<file path="src/rtl/dadda_mac_ctrl.sv">
// Streaming 8x8 multiply-accumulate controller: a carry-save reduction tree
// with the accumulator as addend, a 17-bit final add and a valid/ready front/back end.
module dadda_mac_ctrl #(
  parameter int LEN_W = 8,
  parameter bit SAT   = 1'b0
) (
  input  logic             clk,
  input  logic             rst,
  input  logic             start,
  input  logic [LEN_W-1:0] len,
  output logic             busy,
  input  logic             in_valid,
  output logic             in_ready,
  input  logic [7:0]       in_a,
  input  logic [7:0]       in_b,
  output logic             out_valid,
  input  logic             out_ready,
  output logic [15:0]      out_acc,
  output logic             out_ovf,
  output logic             done
);

  typedef enum logic [1:0] {
    IDLE  = 2'd0,
    RUN   = 2'd1,
    DRAIN = 2'd2,
    OUT   = 2'd3
  } state_t;

  // 3:2 compressor on 17-bit rows; returns {sum_row, carry_row}
  function automatic logic [33:0] csa3(input logic [16:0] x,
                                       input logic [16:0] y,
                                       input logic [16:0] z);
    logic [16:0] s_s;
    logic [16:0] maj_s;
    s_s   = x ^ y ^ z;
    maj_s = (x & y) | (x & z) | (y & z);
    return {s_s, {maj_s[15:0], 1'b0}};
  endfunction

  // Reduces 8 partial-product rows plus the addend to two rows (9->6->4->3->2).
  // Carries past bit 16 are dropped; a*b+m always fits in 17 bits.
  function automatic logic [33:0] dadda_tree(input logic [7:0]  a,
                                             input logic [7:0]  b,
                                             input logic [15:0] m);
    logic [16:0] pp [0:8];
    logic [33:0] l1a, l1b, l1c, l2a, l2b, l3;
    for (int i = 0; i < 8; i++) begin
      pp[i] = b[i] ? ({9'd0, a} << i) : 17'd0;
    end
    pp[8] = {1'b0, m};
    l1a = csa3(pp[0], pp[1], pp[2]);
    l1b = csa3(pp[3], pp[4], pp[5]);
    l1c = csa3(pp[6], pp[7], pp[8]);
    l2a = csa3(l1a[33:17], l1a[16:0], l1b[33:17]);
    l2b = csa3(l1b[16:0], l1c[33:17], l1c[16:0]);
    l3  = csa3(l2a[33:17], l2a[16:0], l2b[33:17]);
    return csa3(l3[33:17], l3[16:0], l2b[16:0]);
  endfunction

  state_t           state_r;
  logic [15:0]      acc_r;
  logic             ovf_r;
  logic [LEN_W-1:0] cnt_r;
  logic             s_v_r;
  logic [7:0]       a_q_r;
  logic [7:0]       b_q_r;
  logic             busy_r;
  logic             in_ready_r;
  logic             out_valid_r;
  logic             done_r;

  logic [33:0]      mac_s;
  logic [16:0]      r17_s;
  logic [15:0]      acc_next_s;

  // Tree, final carry-propagate add and optional saturation
  always_comb begin
    mac_s = dadda_tree(a_q_r, b_q_r, acc_r);
    r17_s = mac_s[33:17] + mac_s[16:0];
    if (SAT && r17_s[16]) begin
      acc_next_s = 16'hFFFF;
    end else begin
      acc_next_s = r17_s[15:0];
    end
  end

  // Command FSM, operand stage, accumulator and registered handshake flags
  always_ff @(posedge clk) begin
    if (rst) begin
      state_r     <= IDLE;
      acc_r       <= 16'd0;
      ovf_r       <= 1'b0;
      cnt_r       <= {LEN_W{1'b0}};
      s_v_r       <= 1'b0;
      a_q_r       <= 8'd0;
      b_q_r       <= 8'd0;
      busy_r      <= 1'b0;
      in_ready_r  <= 1'b0;
      out_valid_r <= 1'b0;
      done_r      <= 1'b0;
    end else begin
      done_r <= 1'b0;
      s_v_r  <= 1'b0;
      if (s_v_r) begin
        acc_r <= acc_next_s;
        ovf_r <= ovf_r | r17_s[16];
      end else begin
        acc_r <= acc_r;
      end
      case (state_r)
        IDLE: begin
          if (start) begin
            acc_r  <= 16'd0;
            ovf_r  <= 1'b0;
            busy_r <= 1'b1;
            if (len != {LEN_W{1'b0}}) begin
              cnt_r      <= len;
              state_r    <= RUN;
              in_ready_r <= 1'b1;
            end else begin
              state_r     <= OUT;
              out_valid_r <= 1'b1;
            end
          end else begin
            state_r <= IDLE;
          end
        end
        RUN: begin
          if (in_valid && in_ready_r) begin
            a_q_r <= in_a;
            b_q_r <= in_b;
            s_v_r <= 1'b1;
            cnt_r <= cnt_r - LEN_W'(1);
            if (cnt_r == LEN_W'(1)) begin
              state_r    <= DRAIN;
              in_ready_r <= 1'b0;
            end else begin
              state_r <= RUN;
            end
          end else begin
            state_r <= RUN;
          end
        end
        DRAIN: begin
          state_r     <= OUT;
          out_valid_r <= 1'b1;
        end
        OUT: begin
          if (out_ready) begin
            state_r     <= IDLE;
            out_valid_r <= 1'b0;
            busy_r      <= 1'b0;
            done_r      <= 1'b1;
          end else begin
            state_r <= OUT;
          end
        end
        default: begin
          state_r     <= IDLE;
          busy_r      <= 1'b0;
          in_ready_r  <= 1'b0;
          out_valid_r <= 1'b0;
        end
      endcase
    end
  end

  assign busy      = busy_r;
  assign in_ready  = in_ready_r;
  assign out_valid = out_valid_r;
  assign out_acc   = acc_r;
  assign out_ovf   = ovf_r;
  assign done      = done_r;

endmodule

</file>
<file path="config.mk">
export PLATFORM = ihp-sg13g2
export DESIGN_NAME = dadda_mac_ctrl
export DESIGN_NICKNAME = d
export VERILOG_FILES = /design/src/rtl/dadda_mac_ctrl.sv
export SDC_FILE = /design/constraint.sdc
export NUM_CORES = 1
export LEC_CHECK = 0
export BUFFER_PORTS_ARGS = -buffer_cell sg13g2_buf_1
export CAP_MARGIN = 20
export CORE_AREA = 18 18 220 223
export DETAILED_ROUTE_END_ITERATION = 12
export DIE_AREA = 0 0 238 241
export GPL_TIMING_DRIVEN = 0
export SETUP_SLACK_MARGIN = 0.02
export SLEW_MARGIN = 20
export SYNTH_ARGS = -nofsm -noshare
export SYNTH_HDL_FRONTEND = slang
export SYNTH_SLANG_ARGS = --single-unit
</file>
<file path="constraint.sdc">
create_clock -name clk -period 4.1 [get_ports clk]
set_input_delay 0.615 -clock clk [delete_from_list [all_inputs] [get_ports clk]]
set_output_delay 0.615 -clock clk [all_outputs]
set_load 0.02 [all_outputs]
</file>
<file path="ihp-sg13g2_excerpts/config.mk">
# Excerpt of ihp-sg13g2/config.mk
# A value set with ?= is a default, which the design's own settings replace.
export DONT_USE_CELLS += \
sg13g2_lgcp_1 \
sg13g2_sighold \
sg13g2_slgcp_1 \
sg13g2_dfrbp_2
export MIN_ROUTING_LAYER    ?= Metal2
export MAX_ROUTING_LAYER    ?= Metal5
</file>
<file path="ihp-sg13g2_excerpts/tech.lef">
# Excerpt of ihp-sg13g2/lef/sg13g2_tech.lef
LAYER Metal2
  TYPE ROUTING ;
  DIRECTION VERTICAL ;
  PITCH 0.48 ;
  WIDTH 0.20 ;
END Metal2
LAYER Metal3
  TYPE ROUTING ;
  DIRECTION HORIZONTAL ;
  PITCH 0.42 ;
  WIDTH 0.20 ;
END Metal3
LAYER Metal4
  TYPE ROUTING ;
  DIRECTION VERTICAL ;
  PITCH 0.48 ;
  WIDTH 0.20 ;
END Metal4
LAYER Metal5
  TYPE ROUTING ;
  DIRECTION HORIZONTAL ;
  PITCH 0.42 ;
  WIDTH 0.20 ;
END Metal5
# Excerpt of ihp-sg13g2/lef/sg13g2_stdcell.lef
SITE CoreSite
  CLASS CORE ;
  SIZE 0.48 BY 3.78 ;
END CoreSite
</file>
<file path="ihp-sg13g2_excerpts/setRC.tcl">
# Excerpt of ihp-sg13g2/setRC.tcl
# kohm/um and pF/um, for estimates until the routed wires are extracted.
set_layer_rc -layer Metal2 -resistance 2.53519E-03 -capacitance 1.69121E-04
set_layer_rc -layer Metal3 -resistance 1.54329E-03 -capacitance 1.82832E-04
set_layer_rc -layer Metal4 -resistance 6.31424E-04 -capacitance 1.66454E-04
set_layer_rc -layer Metal5 -resistance 6.84051E-04 -capacitance 8.57431E-05
set_wire_rc -signal -resistance 2.07259E-03 -capacitance 1.73072E-04
set_wire_rc -clock -resistance 2.48603E-03 -capacitance 1.44812E-04
</file>
<file path="ihp-sg13g2_excerpts/cells.lib">
/* Excerpt of the cell library that the flow read, with its values unchanged. It holds, for a
   selection of cell families, the type with the most instances after synthesis (run 1). Some cells
   of the worst setup path after layout (run 1) are included. Delay tables are given for some arcs
   of that path. Further tables are examples, with their first few index points only. Everything
   else is left out. */
/* ihp-sg13g2/lib/sg13g2_stdcell_typ_1p20V_25C.lib */
library (sg13g2_stdcell_typ_1p20V_25C) {
  delay_model : table_lookup;
  capacitive_load_unit (1,pf);
  leakage_power_unit : "1pW";
  time_unit : "1ns";
  voltage_unit : "1V";
  input_threshold_pct_fall : 50;
  input_threshold_pct_rise : 50;
  nom_temperature : 25;
  nom_voltage : 1.2;
  output_threshold_pct_fall : 50;
  output_threshold_pct_rise : 50;
  slew_lower_threshold_pct_fall : 20;
  slew_lower_threshold_pct_rise : 20;
  slew_upper_threshold_pct_fall : 80;
  slew_upper_threshold_pct_rise : 80;
  operating_conditions (sg13g2_stdcell_typ_1p20V_25C) {
    process : 1;
    temperature : 25;
    voltage : 1.2;
  }
  power_lut_template (POWER_7x7ds1) {
    variable_1 : input_transition_time;
    variable_2 : total_output_net_capacitance;
  }
  lu_table_template (TIMING_DELAY_7x7ds1) {
    variable_1 : input_net_transition;
    variable_2 : total_output_net_capacitance;
  }
  cell (sg13g2_a21oi_1) {
    area : 9.072;
    cell_leakage_power : 114.477;
    pin (Y) {
      direction : "output";
      function : "!((A1*A2)+B1)";
      max_capacitance : 0.3;
      timing () {
        related_pin : "A1";
        timing_sense : negative_unate;
        timing_type : combinational;
        cell_rise (TIMING_DELAY_7x7ds1) {
          index_1 ("0.0186, 0.0966, 0.174, 0.3294, 0.6408, 1.263, 2.5074");
          index_2 ("0.001, 0.0234, 0.039, 0.0648, 0.108, 0.18, 0.3");
          values ( \
            "0.0469102, 0.178703, 0.268736, 0.417645, 0.666346, 1.08112, 1.77306", \
            "0.0726478, 0.211162, 0.301619, 0.450773, 0.700058, 1.11469, 1.80719", \
            "0.0867366, 0.238452, 0.33006, 0.479457, 0.728737, 1.14493, 1.8359", \
            "0.104241, 0.286579, 0.384197, 0.536899, 0.787412, 1.20277, 1.8944", \
            "0.123357, 0.362764, 0.476565, 0.644055, 0.90416, 1.32262, 2.015", \
            "0.142695, 0.469674, 0.613915, 0.814119, 1.10644, 1.5496, 2.25152", \
            "0.167298, 0.610371, 0.806202, 1.06678, 1.42268, 1.93598, 2.69387" \
          );
        }
      }
    }
    pin (A1) {
      direction : "input";
      capacitance : 0.00301392;
      rise_capacitance : 0.00298592;
      fall_capacitance : 0.00304192;
    }
    pin (A2) {
      direction : "input";
      capacitance : 0.00304949;
      rise_capacitance : 0.00309582;
      fall_capacitance : 0.00300316;
    }
    pin (B1) {
      direction : "input";
      capacitance : 0.00287829;
      rise_capacitance : 0.0029488;
      fall_capacitance : 0.00280779;
    }
  }
  cell (sg13g2_buf_2) {
    area : 9.072;
    pin (X) {
      direction : "output";
      function : "A";
      max_capacitance : 0.6;
      timing () {
        related_pin : "A";
        timing_sense : positive_unate;
        timing_type : combinational;
        cell_rise (TIMING_DELAY_7x7ds1) {
          index_1 ("0.0186, 0.0966, 0.174, 0.3294, 0.6408, 1.263, 2.5074");
          index_2 ("0.001, 0.0468, 0.078, 0.1296, 0.216, 0.36, 0.6");
          values ( \
            "0.0560683, 0.126202, 0.169967, 0.241918, 0.362315, 0.562233, 0.895548", \
            "0.0935084, 0.164723, 0.20844, 0.280341, 0.400506, 0.601202, 0.934418", \
            "0.117733, 0.190429, 0.234213, 0.306203, 0.42641, 0.626761, 0.960431", \
            "0.152792, 0.229717, 0.272788, 0.344359, 0.46425, 0.664215, 0.997503", \
            "0.200937, 0.287749, 0.330368, 0.401223, 0.520785, 0.719891, 1.05289", \
            "0.26609, 0.368462, 0.411913, 0.48229, 0.601108, 0.800279, 1.13212", \
            "0.354724, 0.48041, 0.528316, 0.600564, 0.719995, 0.917843, 1.24889" \
          );
        }
      }
    }
    pin (A) {
      direction : "input";
      capacitance : 0.00261926;
      rise_capacitance : 0.002663;
      fall_capacitance : 0.00257552;
    }
  }
  cell (sg13g2_nand2_1) {
    area : 7.2576;
    cell_leakage_power : 81.2456;
    pin (Y) {
      direction : "output";
      function : "!(A*B)";
      max_capacitance : 0.3;
      internal_power () {
        related_pin : "B";
        rise_power (POWER_7x7ds1) {
          index_1 ("0.0186, 0.0966, 0.174");
          index_2 ("0.001, 0.0234");
          values ( \
            "0.00191815, 0.00206323", \
            "0.00176814, 0.00192937", \
            "0.00188254, 0.00186873" \
          );
        }
      }
    }
    pin (A) {
      direction : "input";
      capacitance : 0.00288593;
      rise_capacitance : 0.00292764;
      fall_capacitance : 0.00284422;
    }
    pin (B) {
      direction : "input";
      capacitance : 0.00297812;
      rise_capacitance : 0.00309603;
      fall_capacitance : 0.0028602;
    }
  }
  cell (sg13g2_nor2_1) {
    area : 7.2576;
    cell_leakage_power : 82.9235;
    pin (Y) {
      direction : "output";
      function : "!(A+B)";
      max_capacitance : 0.3;
    }
    pin (A) {
      direction : "input";
      capacitance : 0.00304068;
      rise_capacitance : 0.00301218;
      fall_capacitance : 0.00306918;
    }
    pin (B) {
      direction : "input";
      capacitance : 0.00291906;
      rise_capacitance : 0.00299277;
      fall_capacitance : 0.00284534;
    }
  }
  cell (sg13g2_o21ai_1) {
    area : 9.072;
    cell_leakage_power : 126.64;
    pin (Y) {
      direction : "output";
      function : "!((A1+A2)*B1)";
      max_capacitance : 0.3;
    }
    pin (A1) {
      direction : "input";
      capacitance : 0.00337155;
      rise_capacitance : 0.00346418;
      fall_capacitance : 0.00327892;
    }
    pin (A2) {
      direction : "input";
      capacitance : 0.0033406;
      rise_capacitance : 0.00352754;
      fall_capacitance : 0.00315366;
    }
    pin (B1) {
      direction : "input";
      capacitance : 0.00320963;
      rise_capacitance : 0.00329962;
      fall_capacitance : 0.00311964;
    }
  }
  cell (sg13g2_xnor2_1) {
    area : 14.5152;
    cell_leakage_power : 194.767;
    pin (Y) {
      direction : "output";
      function : "!(A^B)";
      max_capacitance : 0.3;
      internal_power () {
        related_pin : "B";
        rise_power (POWER_7x7ds1) {
          index_1 ("0.0186, 0.0966, 0.174");
          index_2 ("0.001, 0.0234, 0.039");
          values ( \
            "0.00795466, 0.0079216, 0.00774113", \
            "0.00761747, 0.00777512, 0.00773681", \
            "0.00762305, 0.00778906, 0.00773407" \
          );
        }
      }
    }
    pin (A) {
      direction : "input";
      capacitance : 0.00562179;
      rise_capacitance : 0.00565498;
      fall_capacitance : 0.0055886;
    }
    pin (B) {
      direction : "input";
      capacitance : 0.00508831;
      rise_capacitance : 0.00510961;
      fall_capacitance : 0.00506701;
    }
  }
}
</file>
After elaboration in Yosys (flattened, before gate mapping)
Cells that the tools add are included.
Widths: inputs -> output; s select.

operators by class
  $add $sub $neg = 2
  eq/ne operators = 10
  multiplexer cells = 37
  bitwise logic cells = 52
  reductions and logical operators = 13

operators with widths
  operator          number
  $or 16x16->16     6
  $and 14x16->16    4
  $and 16x16->16    4
  $mux 16           3
  $xor 17x17->17    2
  $mux 8            4
  $and 11x13->13    2
  $or 13x13->13     2
  $add 17x17->17    1
  $xor 14x17->17    1
  $xor 16x17->17    1
  $and 13x16->16    1
  $and 15x16->16    1
  $or 14x16->16     1
  $or 15x16->16     1
  $pmux 8 s2        1
  $xor 14x16->16    1
  $xor 15x16->16    1
  $and 14x15->15    1
  $mux 15           1
  $xor 14x15->15    1
  $and 13x14->14    1
  $mux 14           1
  $xor 13x14->14    1
  other kinds (44)  71

word-level totals
  bits in registers = 48
  logic and storage cells = 125

Depth between registers and ports, before layout
Gate-level depths: netlist (run 1).

  word-level depth = 18
  mapped depth = 20
  mapped depth without buffers = 16

Worst setup path after synthesis (run 1)
No wires, ideal clock.

  path type = flip-flop to flip-flop
  start = register a_q_r[3]
  end = register acc_r[15], in the netlist out_acc[15]
  setup time = 0.128 ns
  arrival time = 2.724 ns
  required time = 3.972 ns
  setup slack = 1.248 ns
  stages on the path, launching flop included = 18
  path through = dfrbpq_1 > buf_16 > nand2_2 > xor2_1 > xor2_1 > xnor2_1 > xnor2_1 > xor2_1 > o21ai_1 > a221oi_1 > a21oi_2 > o21ai_1 > o21ai_1 > a21oi_1 > a21oi_2 > o21ai_1 > mux2_1 > o21ai_1

on the way
  cells in the longest elaborated chain, start to end = 17
  elaborated cells between the ends (all ways) = 61
  classes of those cells = add/sub: 1; mux: 11; bitwise: 49

ends and longest elaborated chain
  what                                          RTL line  text
  start: declaration                            66        logic [7:0] a_q_r;
  start signal: assignment                      131       a_q_r <= in_a;
  $mux 8, or another cell as far along          49        pp[i] = b[i] ? ({9'd0, a} << i) : 17'd0;
  $and 8x9->9 or $and 8x10->10 (tied branches)  37        maj_s = (x & y) | (x & z) | (y & z);
  $or 9x10->10                                  37
  $or 10x10->10                                 37
  $and 10x11->11                                37
  $or 11x13->13                                 37
  $or 13x13->13                                 37
  $and 13x14->14                                37
  $or 14x16->16                                 37
  $or 16x16->16                                 37
  $and 16x16->16                                37
  $or 16x16->16 (2 in series)                   37
  $add 17x17->17 *                              80        r17_s = mac_s[33:17] + mac_s[16:0];
  $mux 16 *                                     105       if (s_v_r) begin
  $mux 16                                       113       if (start) begin
  $mux 16 *                                     111       case (state_r)
  end signal: assignment                        106       acc_r <= acc_next_s;
  end signal: assignment                        109       acc_r <= acc_r;
  end: declaration                              62        logic [15:0] acc_r;

Mark *: on every way between the ends. The rest lies on a longest branch, timed or not.
A chain may end at the register's enable or synchronous reset.

Final worst setup path (run 1)
  start = register a_q_r[1]
  end = register acc_r[15], in the netlist out_acc[15]

Same word-level chain as after synthesis.

The excerpt's cells in the synthesized netlist (run 1)
instances and area
  library cell                   number  area of all instances (um^2)
  nand2_1                        145     1052.4
  a21oi_1                        88      798.3
  o21ai_1                        80      725.8
  xnor2_1                        74      1074.1
  nor2_1                         66      479.0
  buf_2                          5       45.4
  types not in the excerpt (25)  391     5894.2
  all cells                      849     10069.1

Worst setup path after layout (run 1), arc by arc
Loads are pin plus wire capacitance. Wire resistance can move a delay away from a plain table lookup.

launch
  path type = flip-flop to flip-flop
  launch clock arrival = 0.1823 ns

arc by arc
  library cell  timing arc  edge in and out  wire delay to the input (ns)  slew at the input (ns)  load capacitance (pF)  arc delay (ns)
  dfrbpq_1      CLK to Q    rise to rise     0.0000                        0.0335                  0.0025                 0.1678
  buf_1         A to X      rise to rise     0.0000                        0.0225                  0.0278                 0.1290
  buf_2         A to X      rise to rise     0.0003                        0.1191                  0.0153                 0.1228
  buf_1         A to X      rise to rise     0.0000                        0.0446                  0.0401                 0.1727
  nand2_1       B to Y      rise to fall     0.0008                        0.1683                  0.0061                 0.1003
  xor2_1        A to X      fall to rise     0.0000                        0.0673                  0.0130                 0.1488
  xor2_1        B to X      rise to rise     0.0001                        0.1321                  0.0238                 0.2490
  xnor2_1       A to Y      rise to rise     0.0003                        0.2223                  0.0213                 0.2467
  xor2_1        A to X      rise to rise     0.0002                        0.2254                  0.0268                 0.2975
  o21ai_1       A1 to Y     rise to fall     0.0003                        0.2520                  0.0051                 0.1243
  a221oi_1      A2 to Y     fall to rise     0.0000                        0.0749                  0.0218                 0.3267
  a21oi_2       A1 to Y     rise to fall     0.0007                        0.3272                  0.0201                 0.1728
  o21ai_1       A1 to Y     fall to rise     0.0002                        0.1230                  0.0221                 0.2558
  o21ai_1       A1 to Y     rise to fall     0.0002                        0.2470                  0.0201                 0.2095
  a21oi_1       A1 to Y     fall to rise     0.0004                        0.1591                  0.0087                 0.1350
  a21oi_2       A1 to Y     rise to fall     0.0001                        0.0991                  0.0270                 0.1279
  o21ai_1       A2 to Y     fall to rise     0.0007                        0.1029                  0.0120                 0.1708
  mux2_1        S to X      rise to fall     0.0001                        0.1548                  0.0042                 0.1974
  o21ai_1       A1 to Y     fall to rise     0.0000                        0.0389                  0.0022                 0.0826

end of the path
  arrival time = 3.6245 ns
  required time = 4.1548 ns
  setup slack = 0.5303 ns

==> reports/results.ini, run 1 <==
[cts]
cts.path.max_buffers=2
hold_buffers=0
clk_pin_slew_ns=0.03
cts_made_buffers=9
htreeDepth=3
ctsResizeCount=0
clkSinkCount=48
root_buffer=buf_8
clk_latency_ns=0.19
cts_tree=done
postCtsSetupRepairBufs=0

[critical_path]
critical_path_arrival_ns=3.62
critPathMaxFanout=8
crit_type=reg2reg
crit_required_ns=4.15
start_kind=register
end_kind=register

[synth]
synth_most_common_cell=nand2_1
yosysSeqAreaShare_pct=23.35
synth_area_sq_um=10070
syn_inst=849
yosysWarnings=1
synth_area_leader_cell=dfrbpq_1
synthFlopType=dfrbpq_1
synth_top_cell_area_share_pct=23.35
avgSynthCellArea_sq_um=11.86
synth_area_leaders=dfrbpq_1 23%, xnor2_1 11%, nand2_1 10%
synth_seq_cells=48
synth_common_cells=145 x nand2_1, 88 x a21oi_1, 80 x o21ai_1, 74 x xnor2_1, 66 x nor2_1
synth.distinct_cells=31

[routing]
post_drt_via_cell_ratio=6.129
postRouteAntennaNets=0
routed_wl_um=23230
wl_per_cell_um=23.49
vias=6062
initialDrtViolationCount=391
dr.pass1.iters=5
drc=0

[global_routing]
grt_pass1_vias=5836
grt_max_degree=9
grt_pass1_wl_um=36940
grt_usage_pct=5.418
gr-total-overflow=0
antenna_found_initial=0

[floorplan]
core-area_sq_um=40390
dieArea_sq_um=57360
die_x_um=238
ios=50
initial_core_util_pct=24.93
rows=53
nWellTaps=0
die_h_um=241

[sta]
fin_skew_ns=0.007144
setup_viol=0
maxSlewViolCount=0
fin_crit_sh_pct=87.07
tightest_slew_ns=0.3424
min_period_ns=3.570
hold_ws_ns=0.3115
drv_fanout=0
finalHoldViolCount=0
tns_ns=0
fmax_mhz=280.1
maxSlewHeadroom_pct=86.35
worst_slack_ns=0.5303
rsz0062_at_grt=false

[finish]
finalNonFillerCells=989
area_growth_pct=11.55
drive_above_1_share_pct=2.123
fillers=2850
layout.nets=1020
antenna-diode-count=0

[run]
drv_cap=0

[placement]
place_congestion=0.4973
dp_hpwl_um=19320
dp.cells=980
io_buffers=47
post-place-ws_ns=0.5320

[power_and_ir_drop]
p_per_area_nw_per_um2=91.83
p_leak_nw=1843
peakVddDrop_mv=3.395
totalPowerFinal_mw=1.032

[min_path]
hp-class=reg2reg

[outcome]
status=complete, no violations

[worst paths after layout]
path                                            start                     end  slack (ns)  cells after the start
worst min-delay path            cnt_r[5]$_SDFFE_PP0P_   cnt_r[5]$_SDFFE_PP0P_        0.31                      2
worst max-delay path            a_q_r[1]$_SDFFE_PP0P_  out_acc[15]$_SDFF_PP0_        0.53                     18
worst max register to register  a_q_r[1]$_SDFFE_PP0P_  out_acc[15]$_SDFF_PP0_        0.53                     18
worst min register to register  cnt_r[5]$_SDFFE_PP0P_   cnt_r[5]$_SDFFE_PP0P_        0.31                      2
[layer usage]
metal / routed length (um) / global-route usage, %
Metal2: 12120 / 13.66
Metal3: 9667 / 8.180
Metal4: 1436 / 0.5252
Metal5: 0 / 0
[cell type report]
cell class	count	area [sq um]	area share [%]
multi-input combinational	705	7011	62.41
timing repair buffer	84	609.6	5.427
tie	48	348.4	3.101
buffer	67	547.9	4.878
inverter	28	152.4	1.357
sequential	48	2351	20.93
clock buffer	9	212.3	1.890
[cells by family (layout without fill, tap and decap cells)]
group	Yosys count	after routing	synth area share (%)
buf+inv	95	188	6.956
other cells	1	48	0.07208
compound gates	221	221	21.78
flops	48	48	23.35
mux	7	7	1.261
xor+xnor	114	114	16.43
simple gates	363	363	30.15
[flip-flops by register name (all words and copies together), names as in the netlist]
register / count
out_acc: 16
a_q_r: 8
b_q_r: 8
cnt_r: 8
state_r: 2
busy: 1
done: 1
in_ready: 1
out_ovf: 1
out_valid: 1
s_v_r: 1
[cells in the final DEF, fill, tap and decap left out, types with 11 or more instances in the layout]
cell and count:
xnor2_1 74, a22oi_1 21, xor2_1 40, nand2b_1 19, inv_1 28, a221oi_1 17, o21ai_1 80, and2_1 21
nand4_1 14, nand2_1 145, nand3b_1 11, nor2b_1 18, buf_1 143, dfrbpq_1 48, tiehi 48, nand3_1 24
nor3_1 17, a21o_1 13, a21oi_1 88, nor2_1 66
[worst max-delay path, cell delays in order (launching register included)]
cell      delay (ns)
dfrbpq_1        0.17
buf_1           0.13
buf_2           0.12
buf_1           0.17
nand2_1         0.10
xor2_1          0.15
xor2_1          0.25
xnor2_1         0.25
xor2_1          0.30
o21ai_1         0.12
a221oi_1        0.33
a21oi_2         0.17
o21ai_1         0.26
o21ai_1         0.21
a21oi_1         0.14
a21oi_2         0.13
o21ai_1         0.17
mux2_1          0.20
o21ai_1         0.08
[metrics by stage]
stage	util (%)	area (sq um)
after floorplan	-	10410
after global placement	26.62	10750
after detailed placement	27.29	11020
after CTS	27.81	11230
after global routing	27.81	11230
final	27.81	11230
[power breakdown]
group	internal, mW	switching, mW
Sequential	0.650	0.00560
Combinational	0.0256	0.0543
Clock	0.162	0.133
Note: power is estimated with default switching activity, not from simulation.
==> run 2, diff against run 1 <==
--- a/config.mk
+++ b/config.mk
@@ -5,11 +5,12 @@
 export SDC_FILE = /design/constraint.sdc
 export NUM_CORES = 1
 export LEC_CHECK = 0
+export ABC_AREA = 1
 export BUFFER_PORTS_ARGS = -buffer_cell sg13g2_buf_1
 export CAP_MARGIN = 20
-export CORE_AREA = 18 18 220 223
+export CORE_AREA = 18 18 209 212
 export DETAILED_ROUTE_END_ITERATION = 12
-export DIE_AREA = 0 0 238 241
+export DIE_AREA = 0 0 227 230
 export GPL_TIMING_DRIVEN = 0
 export SETUP_SLACK_MARGIN = 0.02
 export SLEW_MARGIN = 20
==> run 2 against run 1 <==
Effect of this change: total power increased by 7.1%; maximum frequency increased by 28%; first-iteration DRC count decreased by 55%; sequential share of layout area increased by 2.5 points; register-to-register slack improved by 0.78 ns; cell area decreased by 11%; count of clock-buffer cells in the layout unchanged; clock skew decreased by 0.0040 ns; core utilization decreased by 0.46 points; critical path type unchanged.
==> reports/results.ini, run 2 <==
[cts]
hold_buffers=0  ; unchanged
ctsResizeCount=0  ; unchanged
clk_pin_slew_ns=0.03  ; about the same
cts.path.max_buffers=2  ; unchanged
cts_made_buffers=9  ; unchanged
htreeDepth=3  ; unchanged
clk_latency_ns=0.18  ; about the same
postCtsSetupRepairBufs=0  ; unchanged
clkSinkCount=48  ; unchanged
root_buffer=buf_8
cts_tree=done

[placement]
place_congestion=0.5017  ; +0.88%
dp.cells=889  ; -9.3%
post-place-ws_ns=1.312  ; +0.7796 ns
io_buffers=48  ; +2.1%
dp_hpwl_um=15910  ; -18%

[routing]
post_drt_via_cell_ratio=5.331  ; -13%
postRouteAntennaNets=0  ; unchanged
wl_per_cell_um=20.71  ; -12%
vias=4787  ; -21%
drc=0  ; unchanged
routed_wl_um=18590  ; -20%
dr.pass1.iters=4  ; -1
initialDrtViolationCount=174  ; -55%

[power_and_ir_drop]
p_switching_uw=222.4  ; +15%
combPwrFrac_pct=12.7  ; +4.9 points
seqPwrFrac_pct=61.3  ; -2.2 points
p_leak_nw=1696  ; -8.0%
pwr-share-clk_pct=26.1  ; -2.6 points
peakVddDrop_mv=6.993  ; +110%
p_int_uw=880.6  ; +5.2%
p_per_area_nw_per_um2=109.9  ; +20%
sw_frac_of_total_pct=20.13  ; +1.5 points

[sta]
maxSlewViolCount=0  ; unchanged
tightest_slew_ns=0.4120  ; +0.06959 ns
worst_slack_ns=1.306  ; +0.7754 ns
min_period_ns=2.794  ; -0.7754 ns
rsz0062_at_grt=false
fin_skew_ns=0.003170  ; -0.003974 ns
maxSlewHeadroom_pct=83.57  ; -2.8 points
drv_fanout=0  ; unchanged
fmax_mhz=357.9  ; +28%
tns_ns=0  ; unchanged
finalHoldViolCount=0  ; unchanged
setup_viol=0  ; unchanged
fin_crit_sh_pct=68.15  ; -19 points

[critical_path]
reg2regPathDepth=30  ; +12
reg2reg_to=out_ovf$_SDFF_PP0_
rrSetupSlack_ns=1.31  ; +0.78 ns
start_kind=register
r2r_start=a_q_r[2]$_SDFFE_PP0P_
critPathMaxFanout=8  ; unchanged
critical_path_arrival_ns=2.84  ; -0.78 ns
slowest_stage=dfrbpq_1
cp_num_buf_inv=3  ; unchanged
end_kind=register
crit_required_ns=4.15  ; about the same
crit_type=reg2reg
path_common_cell=nand2_2
crit_family=simple AND/OR/NAND/NOR gates
cp_slowest_stage_delay_ns=0.21  ; -0.12 ns

[synth]
synth_most_common_cell=nand2_1
synth_area_leader_cell=dfrbpq_1
synth_seq_cells=48  ; unchanged
yosysWarnings=1  ; unchanged
synth_area_leaders=dfrbpq_1 26%, nand2_1 12%, xnor2_1 9.2%
synth_area_sq_um=8996  ; -11%
synth_common_cells=147 x nand2_1, 98 x inv_1, 72 x a21oi_1, 68 x nor2_1, 57 x xnor2_1
yosysSeqAreaShare_pct=26.14  ; +2.8 points
synthFlopType=dfrbpq_1
syn_inst=773  ; -9.0%
synth.distinct_cells=33  ; +6.5%
avgSynthCellArea_sq_um=11.64  ; -1.9%
synth_top_cell_area_share_pct=26.14  ; +2.8 points

[finish]
antenna-diode-count=0  ; unchanged
largest_reg_flops=16  ; unchanged
layout_common_cells=147 x nand2_1, 98 x inv_1, 79 x buf_1, 72 x a21oi_1, 68 x nor2_1
finalNonFillerCells=898  ; -9.2%
fillers=2614  ; -8.3%
fin_util_pct=27.36  ; -0.46 points
area_growth_pct=11.72
layout.nets=929  ; -8.9%
drive_above_1_share_pct=8.797  ; +6.7 points
final_common_cell=nand2_1

[floorplan]
initial_core_util_pct=24.49  ; -0.45 points
die_h_um=230  ; -4.6%
die_x_um=227  ; -4.6%
nWellTaps=0  ; unchanged
ios=50  ; unchanged
dieArea_sq_um=52210  ; -9.0%
rows=51  ; -3.8%
core-area_sq_um=36740  ; -9.0%

[run]
drv_cap=0  ; unchanged

[global_routing]
grt_pass1_wl_um=30190  ; -18%
grt_pass1_vias=4877  ; -16%
grt_max_degree=9  ; unchanged
gr-total-overflow=0  ; unchanged
grt_usage_pct=4.951  ; -0.47 points
antenna_found_initial=0  ; unchanged

[min_path]
holdPathStages=2  ; unchanged
hp-class=reg2reg
hold_end=out_ovf$_SDFF_PP0_
worstHoldStart=out_ovf$_SDFF_PP0_

[outcome]
status=complete, no violations

-- run 2: cell families (layout without fill, tap and decap cells) --
group                  count (synthesis)  count (layout)  synth area share, %
buffers and inverters                131             209                11.70
XOR/XNOR                              77              77                12.42
AO/OA/AOI/OAI                        136             136                14.32
flip-flops                            48              48                26.14
other                                  1              48              0.08068
AND/OR/NAND/NOR                      380             380                35.34
-- run 2: power by group through the flow --
stage	clock network [mW]	registers [mW]	logic [mW]
CTS	0.302	0.677	0.140
global placement	0	0.682	0.133
global route	0.318	0.678	0.159
floorplan	0	0.683	0.0967
finish	0.288	0.677	0.140
detailed placement	0	0.683	0.140
-- run 2: worst max path at each step --
stage | from | to | slack [ns] | depth (start not counted)
global route | a_q_r[2]$_SDFFE_PP0P_ | out_ovf$_SDFF_PP0_ | 0.97 | 30
floorplan | a_q_r[2]$_SDFFE_PP0P_ | out_ovf$_SDFF_PP0_ | 1.85 | 31
finish | a_q_r[2]$_SDFFE_PP0P_ | out_ovf$_SDFF_PP0_ | 1.31 | 30
global placement | a_q_r[1]$_SDFFE_PP0P_ | out_ovf$_SDFF_PP0_ | 1.63 | 30
CTS | a_q_r[1]$_SDFFE_PP0P_ | out_ovf$_SDFF_PP0_ | 1.30 | 31
detailed placement | a_q_r[1]$_SDFFE_PP0P_ | out_ovf$_SDFF_PP0_ | 1.31 | 31
-- run 2: final cells by class --
cell class                 count  area [sq um]  share of cell area [%]
multi-input combinational    593          5585                   55.57
clock buffer                   9         212.3                   2.112
tie                           48         348.4                   3.466
timing repair buffer          69         500.8                   4.983
sequential                    48          2351                   23.40
buffer                        28         482.6                   4.802
inverter                     103         569.7                   5.669
-- run 2: tightest hold or removal path, cell delays in order, from the launching register on --
cell and delay, ns:
dfrbpq_1 0.17, inv_1 0.04, a21oi_2 0.05
-- run 2: per-stage QoR --
step                power [mW]  hold slack [ns]  cell area, sq um
global placement        0.8148           0.2897              9685
global route             1.155           0.3226             10050
finish                   1.105           0.3039             10050
detailed placement      0.8230           0.2980              9838
floorplan               0.7795           0.2791              9337
CTS                      1.118           0.3093             10050
-- run 2: per-layer routing --
metal | vias up | global-route usage (%) | wire length, um
Metal5 | - | 0 | 43
Metal4 | 2 | 0.04266 | 472
Metal3 | 76 | 7.815 | 7949
Metal2 | 2046 | 12.48 | 10130
Metal1 | 2663 | - | -
==> run 3, diff against run 2 <==
==> constraint.sdc (replaced) <==
create_clock -name clk -period 2.7 [get_ports clk]
set_input_delay 0.405 -clock clk [delete_from_list [all_inputs] [get_ports clk]]
set_output_delay 0.405 -clock clk [all_outputs]
set_load 0.02 [all_outputs]
==> run 3 against run 2 <==
Effect of this change: total power is 53% higher; core utilization is 1.2 points higher; cell area is 4.2% higher; sequential share of layout area is 0.88 points lower; global-route usage hardly changed; routed wire length is 2.5% higher; critical path depth is 1 lower; cell count is 3.6% higher; sequential power is 52% higher; sequential cell count stayed put; combinational power is 59% higher; critical path type unchanged; largest power group unchanged; highest routed layer is now Metal4.
==> reports/results.ini, run 3 (synthesis gave the netlist of run 2 again) <==
[outcome]
status=complete, no violations

[routing]
initialDrtViolationCount=176  ; +1.1%
vias=4948  ; +3.4%
metal4WireLength_um=586  ; +24%
wl_metal2_um=10370  ; +2.4%
post_drt_via_cell_ratio=5.320  ; -0.19%
wl_metal3_um=8103  ; +1.9%
drc=0  ; unchanged
routed_wl_um=19060  ; +2.5%
dr.pass1.iters=4  ; unchanged
wl_per_cell_um=20.50  ; -1.0%
postRouteAntennaNets=0  ; unchanged

[critical_path]
end_kind=register
crit_required_ns=2.75  ; -1.40 ns
cp_slowest_stage_delay_ns=0.19  ; -0.02 ns
start_kind=register
path_common_cell=nand2_2
critPathMaxFanout=8  ; unchanged
crit_type=reg2reg
slowest_stage=dfrbpq_1
critical_path_arrival_ns=2.60  ; -0.24 ns

[placement]
io_buffers=48  ; unchanged
dp.cells=889  ; unchanged
place_congestion=0.5017  ; unchanged
dp_hpwl_um=15910  ; unchanged

[sta]
setup_viol=0  ; unchanged
rsz0062_at_grt=true
fin_skew_ns=0.003126  ; -0.00004409 ns
hold_ws_ns=0.2982  ; -0.005639 ns
min_period_ns=2.556  ; -0.2385 ns
drv_fanout=0  ; unchanged
fin_crit_sh_pct=94.66  ; +27 points
maxSlewHeadroom_pct=83.56  ; about the same
maxSlewViolCount=0  ; unchanged
finalHoldViolCount=0  ; unchanged
tightest_slew_ns=0.4122  ; +0.0002367 ns
fmax_mhz=391.3  ; +9.3%

[cts]
cts_tree=done
root_buffer=buf_8
clkSinkCount=48  ; unchanged
cts_made_buffers=9  ; unchanged
htreeDepth=3  ; unchanged
clk_pin_slew_ns=0.03  ; about the same
hold_buffers=0  ; unchanged
clk_latency_ns=0.18  ; about the same
cts.path.max_buffers=2  ; unchanged

[power_and_ir_drop]
p_int_mw=1.344  ; +53%
pwr-share-clk_pct=25.9  ; -0.2 points
p_leak_nw=1676  ; -1.2%
totalPowerFinal_mw=1.688  ; +53%
p_per_area_nw_per_um2=161.2  ; +47%
p_switching_uw=342.0  ; +54%
sw_frac_of_total_pct=20.26  ; +0.13 points
combPwrFrac_pct=13.1  ; +0.4 points
seqPwrFrac_pct=60.9  ; -0.4 points
peakVddDrop_mv=10.59  ; +51%

[finish]
seqCellArea_sq_um=2359  ; +0.31%
area_growth_pct=16.42
largest_reg_flops=16  ; unchanged
antenna-diode-count=0  ; unchanged
fillers=2590  ; -0.92%
drive_above_1_share_pct=12.47  ; +3.7 points
layout_common_cells=131 x nand2_1, 102 x buf_1, 97 x inv_1, 69 x a21oi_1, 64 x nor2_1
final_common_cell=nand2_1
multi_input_area_sq_um=5674  ; +1.6%
layout.nets=961  ; +3.4%
finalNonFillerCells=930  ; +3.6%
fin_util_pct=28.51  ; +1.2 points

[floorplan]
rows=51  ; unchanged
core-area_sq_um=36740  ; unchanged
dieArea_sq_um=52210  ; unchanged
nWellTaps=0  ; unchanged
die_h_um=230  ; unchanged
ios=50  ; unchanged
initial_core_util_pct=24.49  ; unchanged
die_x_um=227  ; unchanged

[global_routing]
antenna_found_initial=0  ; unchanged
grt_pass1_vias=4884  ; +0.14%
grt_usage_pct=4.956  ; +0.0056 points
grt_pass1_wl_um=30240  ; +0.17%
gr-total-overflow=0  ; unchanged
grt_max_degree=9  ; unchanged

[run]
drv_cap=0  ; unchanged

[min_path]
hp-class=reg2reg

## run 3: power groups by stage
| stage | registers [mW] | clock network (mW) | logic (mW) |
|---|---|---|---|
| final | 1.03 | 0.437 | 0.222 |
| after floorplan | 1.04 | 0 | 0.147 |
| after detailed placement | 1.04 | 0 | 0.212 |
| after global routing | 1.03 | 0.483 | 0.250 |
| after CTS | 1.03 | 0.458 | 0.214 |
| after global placement | 1.04 | 0 | 0.201 |
## run 3: through the flow
| step | instance area [sq um] | worst slack (ns) | TNS, ns |
|---|---|---|---|
| 3_3_place_gp | 9685 | 0.2311 | 0 |
| 6_report | 10470 | 0.1442 | 0 |
| 3_5_place_dp | 9838 | -0.08844 | -0.2543 |
| 2_1_floorplan | 9337 | 0.4501 | 0 |
| 4_1_cts | 10080 | 0.02624 | 0 |
| 5_1_grt | 10470 | -0.09669 | -0.1916 |
## run 3: worst paths after layout
check	from	end	slack (ns)	depth (start not counted)
worst max-delay path	a_q_r[3]$_SDFFE_PP0P_	out_ovf$_SDFF_PP0_	0.14	29
worst min-delay path	out_ovf$_SDFF_PP0_	out_ovf$_SDFF_PP0_	0.30	2
worst min register to register	out_ovf$_SDFF_PP0_	out_ovf$_SDFF_PP0_	0.30	2
worst max register to register	a_q_r[3]$_SDFFE_PP0P_	out_ovf$_SDFF_PP0_	0.14	29
## run 3: area by class of cell
cell class | instances | area share (%)
Timing Repair Buffer | 102 | 8.316
Sequential cell | 48 | 22.52
Tie cell | 48 | 3.326
Multi-Input combinational cell | 593 | 54.18
Inverter | 103 | 5.457
Clock buffer | 9 | 2.027
Buffer | 27 | 4.175
## run 3: per-layer routing
layer | part of all wire (%) | global-route usage, % | vias up
Metal1 | - | - | 2731
Metal5 | 0 | 0 | -
Metal3 | 43 | 7.829 | 95
Metal4 | 3.1 | 0.04266 | 0
Metal2 | 54 | 12.49 | 2122
## run 3: worst max-delay path, delay by kind of cell (launching register included)
family          cells  cell delay [ns]
simple gates       21             1.42
compound gates      1             0.07
buf+inv             3             0.25
flops               1             0.19
xor+xnor            4             0.52
## run 3: timing repair
action	in CTS	in global routing
setup buffers	2	31
pin swaps	1	38
setup endpoints to repair	5	6
resized for setup	4	44
